==> src/rtl/adc_disp_pkg.sv <==
// rtl/adc_disp_pkg.sv - shared widths, iteration counts and state encoding for the ADC-to-BCD path
package adc_disp_pkg;

    localparam int CODE_W     = 12;
    localparam int MV_W       = 14;
    localparam int BCD_W      = 16;
    localparam int ACC_W      = 26;
    localparam int MUL_CYCLES = 12;
    localparam int DAB_CYCLES = 14;
    localparam int CNT_W      = 4;

    typedef enum logic [1:0] {
        IDLE   = 2'd0,
        MUL    = 2'd1,
        DABBLE = 2'd2,
        DONE   = 2'd3
    } state_e;

endpackage

==> src/rtl/bcd_add3.sv <==
// rtl/bcd_add3.sv - double-dabble nibble correction: add 3 to any digit of 5 or more
module bcd_add3 (
    input  logic [3:0] in,
    output logic [3:0] out
);

    assign out = (in >= 4'd5) ? in + 4'd3 : in;

endmodule

==> src/rtl/adc_mv_bcd_conv.sv <==
// rtl/adc_mv_bcd_conv.sv - XADC code to millivolts to packed BCD; ADC_MV_BCD_PEND_EN adds a one-deep pending sample
module adc_mv_bcd_conv
    import adc_disp_pkg::*;
#(
    parameter int FULL_SCALE_MV = 3000
) (
    input  logic             clk,
    input  logic             RESET,
    input  logic [15:0]      adc_data,
    input  logic             adc_valid,
    output logic             adc_ready,
    output logic             busy,
    output logic [BCD_W-1:0] bcd,
    output logic             bcd_valid
);

    localparam logic [ACC_W-1:0] FS_ACC = ACC_W'(FULL_SCALE_MV);

    state_e                 state_q, state_d;
    logic [CNT_W-1:0]       cnt_q, cnt_d;
    logic [CODE_W-1:0]      code_q, code_d;
    logic [ACC_W-1:0]       mcand_q, mcand_d;
    logic [ACC_W-1:0]       acc_q, acc_d;
    logic [MV_W-1:0]        mv_q, mv_d;
    logic [BCD_W-1:0]       shift_q, shift_d;
    logic [BCD_W-1:0]       bcd_q, bcd_d;
    logic                   bcd_valid_q, bcd_valid_d;

    logic [ACC_W-1:0]       acc_sum;
    logic [BCD_W-1:0]       dab_adj;
    logic [BCD_W+MV_W-1:0]  dab_next;
    logic                   load_en;
    logic [CODE_W-1:0]      load_code;
    logic                   unused_low;

    assign unused_low = ^adc_data[3:0];

`ifdef ADC_MV_BCD_PEND_EN
    logic              pend_q, pend_d;
    logic [CODE_W-1:0] pend_code_q, pend_code_d;

    // DONE always consumes the pending slot, either by loading it or by taking a fresher sample.
    always_comb begin
        pend_d      = pend_q;
        pend_code_d = pend_code_q;
        if (adc_valid && (state_q == MUL || state_q == DABBLE)) begin
            pend_d      = 1'b1;
            pend_code_d = adc_data[15:4];
        end else if (state_q == DONE) begin
            pend_d = 1'b0;
        end
    end

    always_ff @(posedge clk or posedge RESET) begin
        if (RESET) begin
            pend_q      <= 1'b0;
            pend_code_q <= '0;
        end else begin
            pend_q      <= pend_d;
            pend_code_q <= pend_code_d;
        end
    end

    assign adc_ready = 1'b1;
`else
    assign adc_ready = (state_q == IDLE);
`endif

    // Multiplicand walks left while the code walks right, so only bit 0 of the code is inspected.
    assign acc_sum = acc_q + (code_q[0] ? mcand_q : '0);

    for (genvar g = 0; g < 4; g++) begin : g_add3
        bcd_add3 u_add3 (
            .in  (shift_q[4*g +: 4]),
            .out (dab_adj[4*g +: 4])
        );
    end

    assign dab_next = {dab_adj, mv_q} << 1;

    always_comb begin
        state_d     = state_q;
        cnt_d       = cnt_q;
        code_d      = code_q;
        mcand_d     = mcand_q;
        acc_d       = acc_q;
        mv_d        = mv_q;
        shift_d     = shift_q;
        bcd_d       = bcd_q;
        bcd_valid_d = 1'b0;
        load_en     = 1'b0;
        load_code   = adc_data[15:4];

        case (state_q)
            IDLE: begin
                if (adc_valid) begin
                    load_en = 1'b1;
                end
            end
            MUL: begin
                acc_d   = acc_sum;
                code_d  = code_q >> 1;
                mcand_d = mcand_q << 1;
                cnt_d   = cnt_q + 1'b1;
                if (cnt_q == CNT_W'(MUL_CYCLES - 1)) begin
                    state_d = DABBLE;
                    cnt_d   = '0;
                    mv_d    = acc_sum[ACC_W-1 -: MV_W];
                    shift_d = '0;
                end
            end
            DABBLE: begin
                shift_d = dab_next[BCD_W+MV_W-1 -: BCD_W];
                mv_d    = dab_next[MV_W-1:0];
                cnt_d   = cnt_q + 1'b1;
                if (cnt_q == CNT_W'(DAB_CYCLES - 1)) begin
                    state_d     = DONE;
                    cnt_d       = '0;
                    bcd_d       = dab_next[BCD_W+MV_W-1 -: BCD_W];
                    bcd_valid_d = 1'b1;
                end
            end
            DONE: begin
                state_d = IDLE;
`ifdef ADC_MV_BCD_PEND_EN
                if (adc_valid) begin
                    load_en = 1'b1;
                end else if (pend_q) begin
                    load_en   = 1'b1;
                    load_code = pend_code_q;
                end
`endif
            end
            default: state_d = IDLE;
        endcase

        if (load_en) begin
            state_d = MUL;
            cnt_d   = '0;
            code_d  = load_code;
            mcand_d = FS_ACC;
            acc_d   = '0;
        end
    end

    always_ff @(posedge clk or posedge RESET) begin
        if (RESET) begin
            state_q     <= IDLE;
            cnt_q       <= '0;
            code_q      <= '0;
            mcand_q     <= '0;
            acc_q       <= '0;
            mv_q        <= '0;
            shift_q     <= '0;
            bcd_q       <= '0;
            bcd_valid_q <= 1'b0;
        end else begin
            state_q     <= state_d;
            cnt_q       <= cnt_d;
            code_q      <= code_d;
            mcand_q     <= mcand_d;
            acc_q       <= acc_d;
            mv_q        <= mv_d;
            shift_q     <= shift_d;
            bcd_q       <= bcd_d;
            bcd_valid_q <= bcd_valid_d;
        end
    end

    assign busy      = (state_q != IDLE);
    assign bcd       = bcd_q;
    assign bcd_valid = bcd_valid_q;

endmodule
==> config.mk <==
export PLATFORM = asap7
export DESIGN_NAME = adc_mv_bcd_conv
export DESIGN_NICKNAME = d
export VERILOG_FILES = /design/src/rtl/adc_disp_pkg.sv /design/src/rtl/bcd_add3.sv /design/src/rtl/adc_mv_bcd_conv.sv
export SDC_FILE = /design/constraint.sdc
export NUM_CORES = 1
export LEC_CHECK = 0
export ABC_AREA = 1
export CORE_ASPECT_RATIO = 2
export CORE_MARGIN = 1
export CORE_UTILIZATION = 50
export CORNER = BC
export CTS_CLUSTER_SIZE = 20
export DETAILED_ROUTE_END_ITERATION = 12
export DONT_BUFFER_PORTS = 1
export GPL_TIMING_DRIVEN = 1
export PLACE_DENSITY = 0.68
export SYNTH_ARGS = -nofsm -noshare
export SYNTH_HDL_FRONTEND = slang
export SYNTH_SLANG_ARGS = --single-unit
==> constraint.sdc <==
# times in ps, capacitances in fF
create_clock -name clk -period 782 [get_ports clk]
set_input_delay 117.3 -clock clk [delete_from_list [all_inputs] [get_ports clk]]
set_output_delay 117.3 -clock clk [all_outputs]
set_load 5 [all_outputs]
==> impl_metrics.py <==
metrics = {
    "critical_path": {
        "reg2reg_from": "state_q[1]$_DFFE_PP0P_",
        "path_class": "reg2reg",
        "crit_path_max_fanout": 38,
        "rr_worst_depth": 5,
        "worst_setup_path_start_kind": "register",
        "r2r_slack_ps": 276,
        "startpoint": "state_q[1]$_DFFE_PP0P_",
        "end_kind": "register",
        "slowest_stage": "DFFASRHQNx1",
        "path_cells": "INVx1 -> NOR2x1 -> NOR2x1 -> INVx1 -> OAI22x1",
        "cp_slowest_stage_delay_ps": 111,
        "cp.required_ps": 828,
        "rr_endpoint": "mcand_q[10]$_DFFE_PP0P_",
        "crit_path_end": "mcand_q[10]$_DFFE_PP0P_",
        "arrival_ps": 552,
    },
    "run_status": {
        "status": "finished, final reports clean",
    },
    "floorplanning": {
        "start_util": 0.507,
        "design.core.area_um2": 206,
        "boundaryPins": 38,
        "die_w_um": 12.2,
        "rows": 75,
        "die_area_um2": 274,
        "die_y_um": 22.4,
    },
    "sta": {
        "rsz0062_at_grt": "no",
        "finalSetupViolations": 0,
        "fmax_ghz": 1.97,
        "slew_headroom": 0.353,
        "fin_crit_ps": 506,
        "hold_viol": 0,
        "worstMarginPinSlew_ps": 207,
        "final_max_slew_viol_count": 0,
        "finalSetupTns_ps": 0,
        "fin_skew_ps": 4.80,
        "post-route-period-util": 0.648,
    },
    "yosys": {
        "yosys_register_bits": 111,
        "syn-cell-area_um2": 104,
        "synthesis.instances": 769,
        "avgSynthCellArea_um2": 0.136,
        "netlist_top_cells_area": "DFFASRHQNx1, INVx1, XOR2x2",
        "synthDistinctLibCells": 36,
        "synth_top_cell_by_area": "DFFASRHQNx1",
        "yosys_most_used_dff": "DFFASRHQNx1",
        "synth-warning-count": 1,
        "synth_seq_area_share": 0.404,
        "synth_top_cell_area_share": 0.404,
        "synth-async-reset-ratio": 1.00,
    },
    "cts": {
        "hold_buffers": 0,
        "htree_levels": 3,
        "max-clock-path-buffers": 2,
        "clk-insertion-delay-late_ps": 53,
        "path_clk_slew_ps": 25,
        "clockRootBuffer": "BUFx4",
        "clock_sinks": 111,
        "cts_tree": "built",
        "cts_buffers": 9,
        "postCtsSetupBuffers": 0,
        "cts_resized": 0,
    },
    "drt": {
        "via_per_inst": 6.60,
        "drc": 0,
        "drt-total-wl_mm": 1.95,
        "wl_per_cell_um": 1.91,
        "drt_iter0_markers": 133,
        "via_count": 6729,
        "drtAntennaViolNets": 0,
        "first_pass_iters": 4,
    },
    "global_routing": {
        "grt_max_degree": 57,
        "grt_pass1_wl_mm": 3.13,
        "groute.usage.overall": 0.0893,
        "grt_pass1_vias": 6506,
        "overflow": 0,
    },
    "cells_and_area": {
        "fillCellCount": 1091,
        "layout_commonest_cell": "INVx1",
        "layout_common_cells": "INVx1, DFFASRHQNx1, TIEHIx1, NOR2x1, OAI21x1",
        "area_growth_syn_to_layout_pct": 8.87,
        "final_nets": 884,
        "drive_above_1_share": 0.160,
        "diodes": 0,
    },
    "power": {
        "p_total_w": 0.00125,
        "p_leak_nw": 55.4,
        "pwr_density_cell_nw_per_um2": 11000,
        "worst_ir_drop_vdd_uv": 3250,
    },
    "place": {
        "place_congestion": 0.533,
        "portBuffers": 0,
        "dpl.hpwl_mm": 1.48,
    },
    "worst_hold_path": {
        "min_path_type": "reg2reg",
    },
    "run": {
        "maxCapViolCount": 0,
    },
}
## cells in the mapped netlist, types with 18 or more instances
| cell type | count |
|---|---|
| OAI21x1 | 53 |
| DFFASRHQNx1 | 111 |
| NAND2x1 | 45 |
| AND3x1 | 18 |
| NOR2x1 | 66 |
| BUFx2 | 26 |
| AOI21x1 | 32 |
| XOR2x2 | 41 |
| AO32x1 | 45 |
| INVx1 | 157 |
| AND2x2 | 40 |
| AO21x1 | 40 |
## worst max-delay path: cells and delay by family, from the launching register on
kind	cells	cell delay, ps
AOI/OAI and AO/OA	1	19
and+or+nand+nor	2	188
buffers and inverters	2	159
DFF	1	111
## flip-flops by register name, summed over array words and instances, names as in the netlist
| name | count |
|---|---|
| acc_q | 23 |
| mcand_q | 23 |
| bcd | 16 |
| shift_q | 16 |
| mv_q | 14 |
| code_q | 12 |
| cnt_q | 4 |
| state_q | 2 |
| bcd_valid | 1 |
## logic make-up after synthesis
| group | synth area share |
|---|---|
| DFF | 0.404 |
| other | 0.000420 |
| buffers and inverters | 0.0923 |
| xor gates and xnor gates | 0.0698 |
| adders and majority gates | 0.00448 |
| and+or+nand+nor | 0.189 |
| AOI/OAI and AO/OA | 0.240 |
## report_power, final
part           total [W]  switching [W]  internal [W]
Combinational   0.000759       0.000444      0.000314
Sequential      0.000362      0.0000660      0.000296
Clock           0.000128      0.0000743     0.0000533
## worst min path at each step
stage / from / to / cells after the start
2_1_floorplan: mcand_q[25]$_DFFE_PP0P_ / mcand_q[25]$_DFFE_PP0P_ / 1
4_1_cts: acc_q[17]$_DFFE_PP0P_ / acc_q[17]$_DFFE_PP0P_ / 1
6_report: acc_q[17]$_DFFE_PP0P_ / acc_q[17]$_DFFE_PP0P_ / 1
3_5_place_dp: acc_q[17]$_DFFE_PP0P_ / acc_q[17]$_DFFE_PP0P_ / 1
5_1_grt: acc_q[17]$_DFFE_PP0P_ / acc_q[17]$_DFFE_PP0P_ / 1
3_3_place_gp: acc_q[17]$_DFFE_PP0P_ / acc_q[17]$_DFFE_PP0P_ / 1
## area by class of cell
cell class              instances  area (um2)  share of cell area
repair buffers                  3       0.262             0.00231
tie cells                     111        4.86              0.0428
well taps                     150        4.37              0.0385
multi-input cells             468        52.5               0.463
clock buffers                  13        1.57              0.0139
inverters                     160        7.07              0.0623
flip-flops and latches        111        42.1               0.371
clock inverters                 3       0.773             0.00681
## metal layers
metal | GRT usage | wire (um) | vias up
M5 | 0.0252 | 45 | 0
M2 | 0.153 | 587 | 3887
M7 | 0 | 0 | -
M6 | 0 | 0 | 0
M1 | - | - | 2580
M3 | 0.232 | 1230 | 230
M4 | 0.0136 | 85 | 32
## through the flow
stage / instance area [um2] / utilization / setup slack (ps) / hold slack, ps / cells
2_1_floorplan: 109 / - / 460 / 36.8 / 879
3_3_place_gp: 111 / 0.541 / 289 / 39.4 / 1003
3_5_place_dp: 111 / 0.541 / 284 / 39.4 / 1003
4_1_cts: 113 / 0.552 / 279 / 39.7 / 1019
5_1_grt: 113 / 0.552 / 253 / 41.4 / 1019
6_report: 113 / 0.552 / 276 / 39.7 / 1019
(Power assumes the default switching activity.)
